<file path="src/rtl/frame_sequencer.sv">
// ----------------------------------------------------------------------------
// frame_sequencer
//   Frame counter for the tone channels. A free-running divider splits time
//   into steps of STEP_CYCLES clocks. At each step boundary the sequencer
//   emits the quarter-frame (enable_240hz) and half-frame (enable_120hz)
//   strobes and, in 4-step mode, raises the frame interrupt at the end of
//   the frame.
//
// Ports
//   clk            : system clock (CPU rate)
//   rst_n          : synchronous reset, active-low
//   reg_4017       : frame counter data, bit7 = 5-step mode, bit6 = irq inhibit
//   reg_4017_event : one-cycle strobe, reg_4017 written this cycle
//   status_read    : one-cycle strobe, status read (clears frame IRQ)
//   enable_240hz   : quarter-frame strobe, registered, one clk wide
//   enable_120hz   : half-frame strobe, registered, one clk wide
//   frame_irq      : sticky frame interrupt flag, registered
//   step           : current step index (0..3 or 0..4)
// ----------------------------------------------------------------------------
module frame_sequencer #(
    parameter int unsigned STEP_CYCLES = 7457,
    parameter int unsigned DIV_WIDTH   = 16
) (
    input  logic       clk,
    input  logic       rst_n,
    input  logic [7:0] reg_4017,
    input  logic       reg_4017_event,
    input  logic       status_read,
    output logic       enable_240hz,
    output logic       enable_120hz,
    output logic       frame_irq,
    output logic [2:0] step
);

    typedef enum logic [2:0] {
        STEP0 = 3'd0,
        STEP1 = 3'd1,
        STEP2 = 3'd2,
        STEP3 = 3'd3,
        STEP4 = 3'd4
    } step_t;

    localparam logic [DIV_WIDTH-1:0] LP_TERMINAL = DIV_WIDTH'(STEP_CYCLES - 1);

    logic [DIV_WIDTH-1:0] r_div;
    step_t                r_step;
    logic                 r_mode;
    logic                 r_inhibit;
    logic                 r_q;
    logic                 r_h;
    logic                 r_irq;

    logic [DIV_WIDTH-1:0] w_div_next;
    step_t                w_step_next;
    logic                 w_mode_next;
    logic                 w_inhibit_next;
    logic                 w_q_next;
    logic                 w_h_next;
    logic                 w_irq_set;
    logic                 w_irq_next;
    logic                 w_terminal;
    logic                 w_last_step;
    logic                 w_unused;

    // Only the mode and inhibit bits of the register are meaningful.
    assign w_unused = ^reg_4017[5:0];

    assign w_terminal  = (r_div == LP_TERMINAL);
    assign w_last_step = r_mode ? (r_step == STEP4) : (r_step == STEP3);

    // ------------------------------------------------------------------
    // State register
    // ------------------------------------------------------------------
    always_ff @(posedge clk) begin
        if (!rst_n) begin
            r_div     <= '0;
            r_step    <= STEP0;
            r_mode    <= 1'b0;
            r_inhibit <= 1'b0;
            r_q       <= 1'b0;
            r_h       <= 1'b0;
            r_irq     <= 1'b0;
        end else begin
            r_div     <= w_div_next;
            r_step    <= w_step_next;
            r_mode    <= w_mode_next;
            r_inhibit <= w_inhibit_next;
            r_q       <= w_q_next;
            r_h       <= w_h_next;
            r_irq     <= w_irq_next;
        end
    end

    // ------------------------------------------------------------------
    // Next-state logic: divider, step index and latched register bits
    // ------------------------------------------------------------------
    always_comb begin
        w_div_next     = r_div + DIV_WIDTH'(1);
        w_step_next    = r_step;
        w_mode_next    = r_mode;
        w_inhibit_next = r_inhibit;

        if (reg_4017_event) begin
            // A write restarts the frame from step 0 in the new mode,
            // overriding any step boundary landing on the same edge.
            w_mode_next    = reg_4017[7];
            w_inhibit_next = reg_4017[6];
            w_div_next     = '0;
            w_step_next    = STEP0;
        end else if (w_terminal) begin
            w_div_next = '0;
            if (w_last_step) begin
                w_step_next = STEP0;
            end else begin
                unique case (r_step)
                    STEP0:   w_step_next = STEP1;
                    STEP1:   w_step_next = STEP2;
                    STEP2:   w_step_next = STEP3;
                    STEP3:   w_step_next = STEP4;
                    default: w_step_next = STEP0;
                endcase
            end
        end
    end

    // ------------------------------------------------------------------
    // Output logic: strobe and interrupt values for the next cycle
    // ------------------------------------------------------------------
    always_comb begin
        w_q_next  = 1'b0;
        w_h_next  = 1'b0;
        w_irq_set = 1'b0;

        if (reg_4017_event) begin
            // Entering 5-step mode clocks both units immediately.
            w_q_next = reg_4017[7];
            w_h_next = reg_4017[7];
        end else if (w_terminal) begin
            // r_step is the step just completing (n = r_step + 1).
            unique case (r_step)
                STEP0: w_q_next = 1'b1;
                STEP1: begin
                    w_q_next = 1'b1;
                    w_h_next = 1'b1;
                end
                STEP2: w_q_next = 1'b1;
                STEP3: begin
                    // 4-step frame end; in 5-step mode this step is silent.
                    if (!r_mode) begin
                        w_q_next  = 1'b1;
                        w_h_next  = 1'b1;
                        w_irq_set = !r_inhibit;
                    end
                end
                STEP4: begin
                    w_q_next = 1'b1;
                    w_h_next = 1'b1;
                end
                default: ;
            endcase
        end

        // A set on the same edge as a status read wins over the clear.
        if (reg_4017_event && reg_4017[6]) begin
            w_irq_next = 1'b0;
        end else if (w_irq_set) begin
            w_irq_next = 1'b1;
        end else if (status_read) begin
            w_irq_next = 1'b0;
        end else begin
            w_irq_next = r_irq;
        end
    end

    assign enable_240hz = r_q;
    assign enable_120hz = r_h;
    assign frame_irq    = r_irq;
    assign step         = r_step;

endmodule

</file>
<file path="config.mk">
export PLATFORM = ihp-sg13g2
export DESIGN_NAME = frame_sequencer
export DESIGN_NICKNAME = d
export VERILOG_FILES = /design/src/rtl/frame_sequencer.sv
export SDC_FILE = /design/constraint.sdc
export NUM_CORES = 1
export LEC_CHECK = 0
export BUFFER_PORTS_ARGS = -buffer_cell sg13g2_buf_2
export CORE_AREA = 22 22 90 93
export CTS_CLUSTER_DIAMETER = 120
export DETAILED_ROUTE_END_ITERATION = 6
export DIE_AREA = 0 0 112 115
export PLACE_DENSITY = 0.71
export SYNTH_ARGS = -nofsm -noshare
export SYNTH_HDL_FRONTEND = slang
export SYNTH_SLANG_ARGS = --single-unit
</file>
<file path="constraint.sdc">
create_clock -name clk -period 1.5 [get_ports clk]
set_input_delay 0.075 -clock clk [delete_from_list [all_inputs] [get_ports clk]]
set_output_delay 0.075 -clock clk [all_outputs]
set_load 0.03 [all_outputs]
</file>
==> results of run 1 <==
## critical path: stages (launching register included)
cell,delay (ns)
sg13g2_dfrbpq_1,0.23
sg13g2_nand3_1,0.17
sg13g2_or4_2,0.32
sg13g2_or3_2,0.19
sg13g2_a221oi_1,0.17
## per-layer routing
| metal | up-vias | GRT usage [%] | wire, um |
|---|---|---|---|
| Metal1 | 514 | - | - |
| Metal4 | 0 | 0 | 60 |
| Metal2 | 372 | 11.0 | 1930 |
| Metal3 | 15 | 5.66 | 1270 |
| Metal5 | - | 0 | 0 |
## area by class of cell
class	count	area (um2)	share of cell area, %
inverter	5	27.2	1.07
clock buffer	5	45.4	1.79
sequential	24	1180	46.4
tie	24	174	6.88
timing repair buffer	15	129	5.09
multi-input combinational	97	982	38.8
## per-stage QoR
| step | setup slack [ns] | instance area, um2 | util (%) | cells | total power [mW] |
|---|---|---|---|---|---|
| after floorplan | 0.340 | 2400 | - | 153 | 0.910 |
| after global placement | 0.306 | 2490 | 54.0 | 165 | 0.919 |
| after detailed placement | 0.292 | 2490 | 54.0 | 165 | 0.921 |
| after CTS | 0.256 | 2530 | 55.0 | 170 | 1.11 |
| after global routing | 0.144 | 2530 | 55.0 | 170 | 1.13 |
| final | 0.273 | 2530 | 55.0 | 170 | 1.09 |
## registers in the layout (all words and copies together) (netlist names)
register and flops:
r_mode 1, r_div 16, enable_120hz 1, r_inhibit 1, frame_irq 1, enable_240hz 1
step 3
## final timing paths
kind / from / to / slack (ns)
max: r_div[10] / frame_irq / 0.27
min: reg_4017[6] / frame_irq / 0.05
max reg2reg: r_div[10] / frame_irq / 0.27
min reg2reg: r_inhibit / r_inhibit / 0.32
## Yosys cell counts (all sizes together)
cell | count | area share, %
tiehi | 1 | 0.33
nand2b | 6 | 2.4
a221oi | 1 | 0.65
a21o | 1 | 0.57
and4 | 1 | 0.65
mux2 | 2 | 1.6
dfrbpq | 24 | 53
inv | 5 | 1.2
nand2 | 9 | 2.9
nor2 | 21 | 6.8
a22oi | 2 | 0.97
buf | 3 | 1.7
or4 | 2 | 1.4
nor3 | 4 | 1.6
or2 | 5 | 2.2
or3 | 3 | 1.8
and2 | 3 | 1.2
nor4 | 4 | 2.0
xnor2 | 12 | 7.8
nand4 | 4 | 2.0
a21oi | 3 | 1.2
nand3 | 6 | 2.4
o21ai | 4 | 1.6
nor2b | 2 | 0.81
xor2 | 2 | 1.3
## where the power goes
part | switching (mW) | internal [mW]
sequential | 0.00385 | 0.866
clock | 0.122 | 0.0667
combinational | 0.0232 | 0.0122
total | 0.149 | 0.945
## kinds of logic (layout without fill, tap and decap cells)
logic type | count (synthesis) | after routing
other | 1 | 24
DFF | 24 | 24
and+or+nand+nor | 70 | 70
muxes | 2 | 2
AOI/OAI and AO/OA | 11 | 11
buffers and inverters | 8 | 25
xor gates and xnor gates | 14 | 14
==> metrics.txt, run 1 <==
# TYPE chip_impl_metric gauge
chip_impl_metric{name="drive_above_1_share",unit="%"} 11.8
chip_impl_metric{name="cts_inserted_buffers",unit=""} 5
chip_impl_metric{name="mappedNetlistArea",unit="um2"} 2230
chip_impl_metric{name="fp.dieW",unit="um"} 112
chip_impl_metric{name="worstPathMaxFanout",unit=""} 5
chip_impl_metric{name="floorplan.die_area",unit="um2"} 12900
chip_impl_metric{name="synth_seq_cells",unit=""} 24
chip_impl_metric{name="timing.critical_path.arrival",unit="ns"} 1.28
chip_impl_metric{name="vias_in_the_first_global_route",unit=""} 910
chip_impl_metric{name="fill_cells",unit=""} 278
chip_impl_info{name="hold_path_class",value="in2reg"} 1
chip_impl_metric{name="yosys-mux-area-fraction",unit="%"} 1.63
chip_impl_metric{name="setup_viol",unit=""} 0
chip_impl_metric{name="synth_compound_area_share",unit="%"} 5.04
chip_impl_info{name="timing.setup.critical_path_class",value="reg2reg"} 1
chip_impl_metric{name="final_hold_viol_count",unit=""} 0
chip_impl_metric{name="yosys_warnings",unit=""} 1
chip_impl_metric{name="cts-root-to-sink-buffers",unit=""} 2
chip_impl_metric{name="mapped_avg_cell_area",unit="um2"} 17.2
chip_impl_metric{name="synthSimpleGateAreaFrac",unit="%"} 28.2
chip_impl_metric{name="nets",unit=""} 184
chip_impl_metric{name="worst-endpoint-required",unit="ns"} 1.55
chip_impl_metric{name="worstSkewPairLatency",unit="ns"} 0.20
chip_impl_metric{name="pin_count_of_the_biggest_net_entering_global_routing",unit=""} 9
chip_impl_metric{name="yosysUniqueCellTypes",unit=""} 29
chip_impl_metric{name="vias",unit=""} 901
chip_impl_metric{name="slew_headroom",unit="%"} 84.9
chip_impl_metric{name="antenna_left",unit=""} 0
chip_impl_metric{name="antenna_violations_before_repair",unit=""} 0
chip_impl_metric{name="floorplan.initialDensity",unit="%"} 48.4
chip_impl_metric{name="post-dp-hpwl",unit="mm"} 2.52
chip_impl_info{name="timing.critical_path.from_type",value="flop"} 1
chip_impl_metric{name="placementRows",unit=""} 18
chip_impl_metric{name="cap_violations",unit=""} 0
chip_impl_metric{name="worstHoldPathCells",unit=""} 2
chip_impl_metric{name="max_freq",unit="GHz"} 0.815
chip_impl_metric{name="tap-cell-count",unit=""} 0
chip_impl_metric{name="ys_seq_area_share",unit="%"} 52.7
chip_impl_info{name="most_frequent_cells_in_the_layout",value="sg13g2_dfrbpq_1 (24), sg13g2_tiehi (24), sg13g2_nor2_1 (21)"} 1
chip_impl_metric{name="drc_errors",unit=""} 0
chip_impl_info{name="tritoncts",value="done"} 1
chip_impl_metric{name="detail_route.iter0.violations",unit=""} 71
chip_impl_metric{name="final.setup_skew",unit="ns"} 0.00727
chip_impl_metric{name="drv_fanout",unit=""} 0
chip_impl_metric{name="io_buffer_count",unit=""} 11
chip_impl_metric{name="avgRoutedWirePerCell",unit="um"} 19.2
chip_impl_metric{name="drt_total_wl",unit="mm"} 3.26
chip_impl_metric{name="synth-xor-area-share",unit="%"} 9.11
chip_impl_metric{name="rr_worst_depth",unit=""} 4
chip_impl_metric{name="ctsHoldBuffers",unit=""} 0
chip_impl_metric{name="layout-area-overhead-vs-synth",unit="%"} 13.6
chip_impl_info{name="critPathCaptureType",value="flop"} 1
chip_impl_metric{name="post_cts.resized_instances",unit=""} 0
chip_impl_metric{name="totalNegativeSetupSlack",unit="ns"} 0
chip_impl_metric{name="global_route_wire_length_before_repair",unit="mm"} 5.52
chip_impl_metric{name="die-height",unit="um"} 115
chip_impl_metric{name="cellLeakagePower",unit="nW"} 134
chip_impl_info{name="grt_setup_unrepaired",value="no"} 1
chip_impl_metric{name="htree_levels",unit=""} 2
chip_impl_metric{name="timing_max_transition_violations_final",unit=""} 0
chip_impl_metric{name="worst_setup_hold_path_clk_slew",unit="ns"} 0.07
chip_impl_metric{name="postSynthCellCount",unit=""} 130
chip_impl_metric{name="grt_overflow",unit=""} 0
chip_impl_metric{name="worst_ir_drop_vdd",unit="V"} 0.00681
chip_impl_metric{name="cts_setup_buffers",unit=""} 0
chip_impl_metric{name="fp.coreArea",unit="um2"} 4600
chip_impl_metric{name="slew_of_the_pin_with_the_lowest_slew_margin",unit="ns"} 0.378
chip_impl_metric{name="globalRouteTotalUtil",unit="%"} 3.96
chip_impl_metric{name="timing.final.crit_share",unit="%"} 81.8
chip_impl_metric{name="io-pin-count",unit=""} 18
chip_impl_metric{name="globalplace.congestion",unit=""} 0.471
chip_impl_metric{name="vias_per_cell",unit=""} 5.30
chip_impl_metric{name="power_density",unit="nW/um2"} 432
chip_impl_info{name="outcome",value="finished clean"} 1
chip_impl_info{name="clock_tree_root_driver_cell",value="sg13g2_buf_2"} 1
chip_impl_metric{name="dr.pass1.iters",unit=""} 4
chip_impl_metric{name="clock_period_minus_final_worst_setup_slack",unit="ns"} 1.23
chip_impl_metric{name="fin_worst_hold_slack",unit="ns"} 0.0524
chip_impl_metric{name="clock_sink_count",unit=""} 24
chip_impl_info{name="synth_comb_area_leader",value="simple AND/OR/NAND/NOR gates"} 1
chip_impl_metric{name="antenna_cells_inserted",unit=""} 0
No activity file was read; power rests on OpenSTA's default activity.
==> inputs of run 2 (changes only) <==
- ABC_AREA: not set -> 1
- CORE_AREA: 22 22 90 93 -> 22 22 87 90
- DIE_AREA: 0 0 112 115 -> 0 0 109 112
- PLACE_DENSITY: 0.71 -> 0.72
- clock period: 1.5 -> 1.2 ns (I/O delays scaled with it)
==> run 2 against run 1 <==
The run now ends with setup timing unresolved. Hold slack got worse by 0.015 ns. Total power rose by 29%. Core utilization rose by 8.6 points. Register-to-register slack got worse by 0.32 ns. Global-route usage rose by 0.061 points.
==> metrics.txt, run 2 <==
# TYPE chip_impl_metric gauge
chip_impl_metric{name="fill_cells",unit=""} 227
chip_impl_metric{name="vias",unit=""} 967
chip_impl_metric{name="fp.coreArea",unit="um2"} 4160
chip_impl_info{name="tritoncts",value="done"} 1
chip_impl_metric{name="power_density",unit="nW/um2"} 534
chip_impl_metric{name="critical_path_cell_count",unit=""} 10
chip_impl_metric{name="yosys_warnings",unit=""} 1
chip_impl_metric{name="mappedNetlistArea",unit="um2"} 2040
chip_impl_metric{name="cts_inserted_buffers",unit=""} 5
chip_impl_metric{name="antenna_violations_before_repair",unit=""} 0
chip_impl_metric{name="die-height",unit="um"} 112
chip_impl_metric{name="worstSkewPairLatency",unit="ns"} 0.20
chip_impl_metric{name="floorplan.die_area",unit="um2"} 12200
chip_impl_info{name="max_flop_register",value="r_div"} 1
chip_impl_metric{name="dp_slack",unit="ns"} -0.0622
chip_impl_metric{name="ys_seq_area_share",unit="%"} 57.5
chip_impl_metric{name="antenna_left",unit=""} 0
chip_impl_metric{name="number_of_flip_flops_in_the_largest_register",unit=""} 16
chip_impl_info{name="synth_area_leader_cell",value="sg13g2_dfrbpq_1"} 1
chip_impl_metric{name="global_route_wire_length_before_repair",unit="mm"} 5.39
chip_impl_info{name="crit_path_top_delay_cell",value="sg13g2_dfrbpq_2"} 1
chip_impl_metric{name="cts-root-to-sink-buffers",unit=""} 2
chip_impl_info{name="crit_start",value="r_div[2]"} 1
chip_impl_info{name="timing.critical_path.from_type",value="flop"} 1
chip_impl_metric{name="drv_fanout",unit=""} 0
chip_impl_info{name="crit-reg2reg-capture",value="r_div[13]"} 1
chip_impl_info{name="path_cells",value="inv_2, nor3_2, nand4_1, nor3_2, nand3_1, buf_1, buf_2, nor2_2, nor2_2, nor3_2"} 1
chip_impl_metric{name="cap_violations",unit=""} 0
chip_impl_metric{name="worst-endpoint-required",unit="ns"} 1.29
chip_impl_metric{name="ff2ff_setup_slack",unit="ns"} -0.05
chip_impl_info{name="most_frequent_cells_in_the_layout",value="sg13g2_tiehi (24), sg13g2_dfrbpq_1 (21), sg13g2_inv_1 (20)"} 1
chip_impl_metric{name="final.setup_skew",unit="ns"} 0.0133
chip_impl_info{name="outcome",value="finished with violations"} 1
chip_impl_metric{name="io_buffer_count",unit=""} 11
chip_impl_metric{name="tap-cell-count",unit=""} 0
chip_impl_info{name="post_synth_main_area_contributors",value="sg13g2_dfrbpq_1 (58%), sg13g2_nor2_1 (7.8%), sg13g2_nor3_1 (7.5%), sg13g2_inv_1 (6.1%), sg13g2_nand2_1 (3.9%)"} 1
chip_impl_metric{name="clock_period_minus_final_worst_setup_slack",unit="ns"} 1.25
chip_impl_metric{name="rr_worst_depth",unit=""} 10
chip_impl_metric{name="timing.critical_path.arrival",unit="ns"} 1.33
chip_impl_info{name="synthMostInstantiatedCell",value="sg13g2_dfrbpq_1"} 1
chip_impl_metric{name="placementRows",unit=""} 17
chip_impl_metric{name="mapped_avg_cell_area",unit="um2"} 15.7
chip_impl_metric{name="ctsHoldBuffers",unit=""} 0
chip_impl_metric{name="final_critical_path_setup_slack",unit="ns"} -0.0464
chip_impl_metric{name="io-pin-count",unit=""} 18
chip_impl_metric{name="fp.dieW",unit="um"} 109
chip_impl_metric{name="worst_setup_hold_path_clk_slew",unit="ns"} 0.08
chip_impl_metric{name="drc_errors",unit=""} 0
chip_impl_metric{name="vias_per_cell",unit=""} 5.06
chip_impl_metric{name="final_hold_viol_count",unit=""} 0
chip_impl_metric{name="max_freq",unit="GHz"} 0.802
chip_impl_metric{name="dr.pass1.iters",unit=""} 4
chip_impl_info{name="hold_path_class",value="in2reg"} 1
chip_impl_metric{name="timing.final.crit_share",unit="%"} 104
chip_impl_info{name="setup.worst_path.end",value="r_div[13]"} 1
chip_impl_metric{name="critPathBufInv",unit=""} 3
chip_impl_metric{name="postSynthCellCount",unit=""} 130
chip_impl_metric{name="avgRoutedWirePerCell",unit="um"} 18.0
chip_impl_info{name="critical_path.most_common_cell",value="sg13g2_nor3_2"} 1
chip_impl_metric{name="slew_headroom",unit="%"} 93.8
chip_impl_metric{name="slew_of_the_pin_with_the_lowest_slew_margin",unit="ns"} 0.154
chip_impl_metric{name="drive_above_1_share",unit="%"} 25.1
chip_impl_info{name="cp_top_delay_family",value="simple AND/OR/NAND/NOR gates"} 1
chip_impl_metric{name="setup_viol",unit=""} 4
chip_impl_metric{name="globalRouteTotalUtil",unit="%"} 4.02
chip_impl_metric{name="yosysUniqueCellTypes",unit=""} 22
chip_impl_metric{name="nets",unit=""} 202
chip_impl_metric{name="worstPathMaxFanout",unit=""} 2
chip_impl_metric{name="detail_route.iter0.violations",unit=""} 48
chip_impl_metric{name="globalplace.congestion",unit=""} 0.486
chip_impl_metric{name="synth_seq_cells",unit=""} 24
chip_impl_metric{name="drt_total_wl",unit="mm"} 3.44
chip_impl_metric{name="floorplan.initialDensity",unit="%"} 49.1
chip_impl_metric{name="grt_overflow",unit=""} 0
chip_impl_metric{name="timing_max_transition_violations_final",unit=""} 0
chip_impl_metric{name="p_total",unit="mW"} 1.41
chip_impl_metric{name="pin_count_of_the_biggest_net_entering_global_routing",unit=""} 9
chip_impl_info{name="grt_setup_unrepaired",value="yes"} 1
chip_impl_metric{name="vias_in_the_first_global_route",unit=""} 963
chip_impl_metric{name="worst_ir_drop_vdd",unit="V"} 0.00341
chip_impl_info{name="timing.setup.critical_path_class",value="reg2reg"} 1
chip_impl_info{name="clock_tree_root_driver_cell",value="sg13g2_buf_2"} 1
chip_impl_metric{name="worst_path_largest_cell_delay",unit="ns"} 0.21
chip_impl_metric{name="post-dp-hpwl",unit="mm"} 2.53
chip_impl_metric{name="htree_levels",unit=""} 2
chip_impl_metric{name="clock_sink_count",unit=""} 24
chip_impl_metric{name="layout-area-overhead-vs-synth",unit="%"} 29.5
chip_impl_metric{name="cellLeakagePower",unit="nW"} 104
chip_impl_metric{name="antenna_cells_inserted",unit=""} 0
chip_impl_metric{name="synth.top_cell.area_share",unit="%"} 57.5
chip_impl_info{name="layout_commonest_cell",value="sg13g2_tiehi"} 1
chip_impl_info{name="synthFlopType",value="sg13g2_dfrbpq_1"} 1
chip_impl_info{name="critPathCaptureType",value="flop"} 1
chip_impl_info{name="synth_common_cells",value="sg13g2_dfrbpq_1 (24), sg13g2_inv_1 (23), sg13g2_nor2_1 (22)"} 1
chip_impl_info{name="failed_checks",value="setup timing"} 1
chip_impl_info{name="r2r-start",value="r_div[2]"} 1
[run 2: cell types whose count changed after synthesis, moves of 3 or more]
cell / previous run / this run
sg13g2_nand4_1: 4 / 1
sg13g2_and2_1: 3 / 0
sg13g2_nor3_2: 0 / 3
sg13g2_nand2b_1: 6 / 1
sg13g2_inv_1: 5 / 23
sg13g2_xnor2_1: 12 / 0
sg13g2_nor3_1: 4 / 17
sg13g2_or2_1: 3 / 0
[run 2: repair_timing]
| item | in CTS | in global routing |
|---|---|---|
| pin swaps | 0 | 5 |
| setup buffers | 7 | 6 |
| resized for setup | 4 | 21 |
| endpoints found under the setup margin | 4 | 21 |
[run 2: final cells by class]
class	count	area (um2)	area share, %
flip-flops and latches	24	1180	44.6
tie cells	24	174	6.58
multi-input cells	80	806	30.4
clock buffers	8	67.1	2.54
repair buffers	31	281	10.6
inverters	24	138	5.21
[run 2: worst min-delay path by stage]
stage / startpoint / endpoint / slack [ns] / depth (start not counted)
after floorplan: reg_4017_event / r_mode / 0.17 / 2
after global placement: reg_4017[7] / r_mode / 0.25 / 3
after detailed placement: reg_4017[7] / r_mode / 0.25 / 3
after CTS: reg_4017[6] / r_inhibit / 0.03 / 3
after global routing: reg_4017[6] / r_inhibit / 0.03 / 3
final: reg_4017[6] / r_inhibit / 0.04 / 3
[run 2: layer usage]
layer | GRT usage [%] | vias to the layer above | wire length [um]
Metal2 | 11.5 | 417 | 2150
Metal5 | 0 | - | 0
Metal4 | 0 | 0 | 39
Metal3 | 5.51 | 14 | 1240
Metal1 | - | 536 | -
[run 2: kinds of logic after synthesis]
| logic type | count (synthesis) | share of synthesized area, % |
|---|---|---|
| AOI/OAI and AO/OA | 10 | 4.87 |
| buffers and inverters | 25 | 6.83 |
| DFF | 24 | 57.5 |
| other | 1 | 0.355 |
| and+or+nand+nor | 70 | 30.4 |
[run 2: worst register-to-register path, stage delays in order, from the launching register on]
cell             delay [ns]
sg13g2_dfrbpq_2        0.21
sg13g2_inv_2           0.03
sg13g2_nor3_2          0.10
sg13g2_nand4_1         0.16
sg13g2_nor3_2          0.11
sg13g2_nand3_1         0.14
sg13g2_buf_1           0.10
sg13g2_buf_2           0.08
sg13g2_nor2_2          0.08
sg13g2_nor2_2          0.04
sg13g2_nor3_2          0.08
[run 2: where the power goes]
group	switching (mW)	total (mW)	internal (mW)
Sequential	0.00289	1.08	1.08
Combinational	0.0306	0.0470	0.0164
Clock	0.170	0.282	0.111
[run 2: through the flow]
| step | TNS [ns] | std cells | util [%] | area (um2) | hold slack (ns) |
|---|---|---|---|---|---|
| after floorplan | -0.0551 | 153 | - | 2210 | 0.172 |
| after global placement | 0 | 174 | 57.4 | 2390 | 0.251 |
| after detailed placement | -0.115 | 174 | 57.4 | 2390 | 0.254 |
| after CTS | -0.0509 | 188 | 60.5 | 2520 | 0.0302 |
| after global routing | -0.714 | 191 | 63.6 | 2650 | 0.0270 |
| final | -0.168 | 191 | 63.6 | 2650 | 0.0377 |
==> inputs of run 3 (changes only) <==
- CELL_PAD_IN_SITES_DETAIL_PLACEMENT: not set -> 1
- CELL_PAD_IN_SITES_GLOBAL_PLACEMENT: not set -> 2
- CORE_AREA: 22 22 87 90 -> 22 22 99 102
- CTS_CLUSTER_SIZE: not set -> 4
- DIE_AREA: 0 0 109 112 -> 0 0 121 124
- PLACE_DENSITY: 0.72 -> not set
- PLACE_DENSITY_LB_ADDON: not set -> 0.1
==> run 3 against run 2 <==
The run still ends with setup timing unresolved. Global-route usage shrank 0.53 points. Clock power up 29%. Via count is 0.83% lower. Sequential power about the same. Worst setup slack better by 0.019 ns. Final cell count rose by 3.1%. Non-clock buffer count up 6. Critical endpoint unchanged.
==> metrics.txt, run 3 (synthesis results as in run 2) <==
# TYPE chip_impl_metric gauge
chip_impl_info{name="outcome",value="finished with violations"} 1
chip_impl_info{name="failed_checks",value="setup timing"} 1
chip_impl_info{name="hold_path_class",value="in2reg"} 1
chip_impl_metric{name="clock_sink_count",unit=""} 24
chip_impl_metric{name="globalRouteTotalUtil",unit="%"} 3.50
chip_impl_metric{name="grt_overflow",unit=""} 0
chip_impl_metric{name="power_density",unit="nW/um2"} 561
chip_impl_metric{name="die-height",unit="um"} 124
chip_impl_metric{name="placementRows",unit=""} 20
chip_impl_metric{name="slew_headroom",unit="%"} 93.8
chip_impl_metric{name="timing.critical_path.arrival",unit="ns"} 1.30
chip_impl_metric{name="critPathBufInv",unit=""} 2
chip_impl_metric{name="tap-cell-count",unit=""} 0
chip_impl_metric{name="worstSkewPairLatency",unit="ns"} 0.19
chip_impl_metric{name="worst-endpoint-required",unit="ns"} 1.27
chip_impl_info{name="most_frequent_cells_in_the_layout",value="sg13g2_buf_1 (26), sg13g2_tiehi (24), sg13g2_inv_1 (22), sg13g2_dfrbpq_1 (22), sg13g2_nor2_1 (19)"} 1
chip_impl_metric{name="layout-area-overhead-vs-synth",unit="%"} 30.6
chip_impl_metric{name="dr.pass1.iters",unit=""} 3
chip_impl_metric{name="final_critical_path_setup_slack",unit="ns"} -0.0273
chip_impl_metric{name="slew_of_the_pin_with_the_lowest_slew_margin",unit="ns"} 0.156
chip_impl_metric{name="antenna_violations_before_repair",unit=""} 0
chip_impl_metric{name="floorplan.initialDensity",unit="%"} 35.2
chip_impl_metric{name="vias_per_cell",unit=""} 4.87
chip_impl_metric{name="worst_setup_hold_path_clk_slew",unit="ns"} 0.05
chip_impl_metric{name="rr_worst_depth",unit=""} 10
chip_impl_metric{name="pin_count_of_the_biggest_net_entering_global_routing",unit=""} 9
chip_impl_info{name="tritoncts",value="done"} 1
chip_impl_metric{name="cts_inserted_buffers",unit=""} 5
chip_impl_info{name="grt_setup_unrepaired",value="yes"} 1
chip_impl_metric{name="htree_levels",unit=""} 2
chip_impl_metric{name="global_route_wire_length_before_repair",unit="mm"} 5.90
chip_impl_metric{name="timing_max_transition_violations_final",unit=""} 0
chip_impl_info{name="layout_commonest_cell",value="sg13g2_buf_1"} 1
chip_impl_metric{name="antenna_left",unit=""} 0
chip_impl_metric{name="globalplace.congestion",unit=""} 0.489
chip_impl_metric{name="final.setup_skew",unit="ns"} 0.00403
chip_impl_metric{name="timing.final.crit_share",unit="%"} 102
chip_impl_info{name="cp_top_delay_family",value="simple AND/OR/NAND/NOR gates"} 1
chip_impl_info{name="critPathCaptureType",value="flop"} 1
chip_impl_metric{name="antenna_cells_inserted",unit=""} 0
chip_impl_metric{name="worstHoldPathCells",unit=""} 3
chip_impl_info{name="r2r-start",value="r_div[0]"} 1
chip_impl_metric{name="avgRoutedWirePerCell",unit="um"} 18.6
chip_impl_metric{name="max_freq",unit="GHz"} 0.815
chip_impl_info{name="crit-reg2reg-capture",value="r_div[13]"} 1
chip_impl_metric{name="totalNegativeSetupSlack",unit="ns"} -0.0429
chip_impl_metric{name="cap_violations",unit=""} 0
chip_impl_info{name="max_flop_register",value="r_div"} 1
chip_impl_metric{name="drv_fanout",unit=""} 0
chip_impl_metric{name="drive_above_1_share",unit="%"} 19.8
chip_impl_info{name="timing.critical_path.from_type",value="flop"} 1
chip_impl_info{name="clock_tree_root_driver_cell",value="sg13g2_buf_4"} 1
chip_impl_metric{name="nets",unit=""} 208
chip_impl_info{name="min_from",value="reg_4017[6]"} 1
chip_impl_metric{name="io-pin-count",unit=""} 18
chip_impl_metric{name="fp.dieW",unit="um"} 121
chip_impl_metric{name="vias_in_the_first_global_route",unit=""} 1062
chip_impl_metric{name="vias",unit=""} 959
chip_impl_metric{name="cts-root-to-sink-buffers",unit=""} 2
chip_impl_metric{name="worstPathMaxFanout",unit=""} 3
chip_impl_info{name="hold-path-endpoint",value="r_inhibit"} 1
chip_impl_info{name="timing.setup.critical_path_class",value="reg2reg"} 1
chip_impl_metric{name="ff2ff_setup_slack",unit="ns"} -0.03
chip_impl_metric{name="drc_errors",unit=""} 0
chip_impl_metric{name="io_buffer_count",unit=""} 11
chip_impl_metric{name="drt_total_wl",unit="mm"} 3.66
chip_impl_metric{name="detail_route.iter0.violations",unit=""} 52
chip_impl_info{name="path_cells",value="nand2_2, nor3_2, nand4_1, nor3_2, nand3_1, buf_1, buf_2, nor2_2, nor2_1, nor3_2"} 1
chip_impl_metric{name="p_total",unit="mW"} 1.50
chip_impl_metric{name="fp.coreArea",unit="um2"} 5810
chip_impl_metric{name="final_hold_viol_count",unit=""} 0
chip_impl_metric{name="worst_path_largest_cell_delay",unit="ns"} 0.20
chip_impl_info{name="critical_path.most_common_cell",value="sg13g2_nor3_2"} 1
chip_impl_metric{name="cellLeakagePower",unit="nW"} 181
chip_impl_metric{name="ctsHoldBuffers",unit=""} 0
chip_impl_metric{name="worst_ir_drop_vdd",unit="V"} 0.00374
chip_impl_metric{name="clock_period_minus_final_worst_setup_slack",unit="ns"} 1.23
chip_impl_info{name="crit_path_top_delay_cell",value="sg13g2_dfrbpq_2"} 1
chip_impl_metric{name="floorplan.die_area",unit="um2"} 15000
chip_impl_metric{name="number_of_flip_flops_in_the_largest_register",unit=""} 16
chip_impl_metric{name="setup_viol",unit=""} 2
chip_impl_metric{name="post-dp-hpwl",unit="mm"} 2.86
==> run 3: changes by cell type in the layout (fill, tap and decap cells not counted), sizes merged <==
cell | previous run | this run
buf | 39 | 45
==> run 3: through the flow <==
step / instance area [um2] / util (%) / setup slack (ns) / hold slack [ns] / std cells
floorplan: 2210 / - / -0.0473 / 0.172 / 153
global placement: 2470 / 42.6 / -0.0233 / 0.252 / 185
detailed placement: 2470 / 42.6 / -0.0563 / 0.256 / 185
CTS: 2590 / 44.5 / -0.0519 / 0.0445 / 195
global route: 2670 / 46.0 / -0.151 / 0.0629 / 197
finish: 2670 / 46.0 / -0.0273 / 0.0500 / 197
==> run 3: final cells by class <==
type | count | area [um2]
repair buffers | 37 | 305
tie cells | 24 | 174
multi-input cells | 80 | 784
inverters | 24 | 134
fillers | 440 | 3140
clock buffers | 8 | 94.3
flip-flops and latches | 24 | 1180
==> run 3: worst register-to-register path: stages (launching register included) <==
cell and delay [ns]:
sg13g2_dfrbpq_2 0.20, sg13g2_nand2_2 0.06, sg13g2_nor3_2 0.09, sg13g2_nand4_1 0.15
sg13g2_nor3_2 0.12, sg13g2_nand3_1 0.13, sg13g2_buf_1 0.10, sg13g2_buf_2 0.08
sg13g2_nor2_2 0.07, sg13g2_nor2_1 0.06, sg13g2_nor3_2 0.06
==> run 3: timing repair <==
action	4_1_cts	5_1_grt
gates resized for setup	1	12
hold endpoints to repair	0	0
setup endpoints to repair	7	22
setup buffers	2	3
pin swaps	1	0
==> run 3: power by group <==
group	switching, mW	total, mW	internal (mW)
clock	0.181	0.363	0.182
sequential	0.00289	1.09	1.09
combinational	0.0300	0.0442	0.0142
==> run 3: layer usage <==
metal	vias to the layer above	GRT usage (%)	wire length [um]
Metal5	-	0	0
Metal4	0	0	21
Metal3	8	5.46	1440
Metal2	400	8.89	2200
Metal1	551	-	-
==> run 3: how the worst max path moves through the flow <==
stage	start	end	slack, ns	depth (start not counted)
floorplan	r_div[1]	r_div[15]	-0.05	9
finish	r_div[0]	r_div[13]	-0.03	10
global placement	r_div[1]	r_div[15]	-0.02	9
global route	r_div[0]	r_div[13]	-0.15	10
CTS	r_div[0]	r_div[15]	-0.05	9
detailed placement	r_div[1]	r_div[15]	-0.06	9
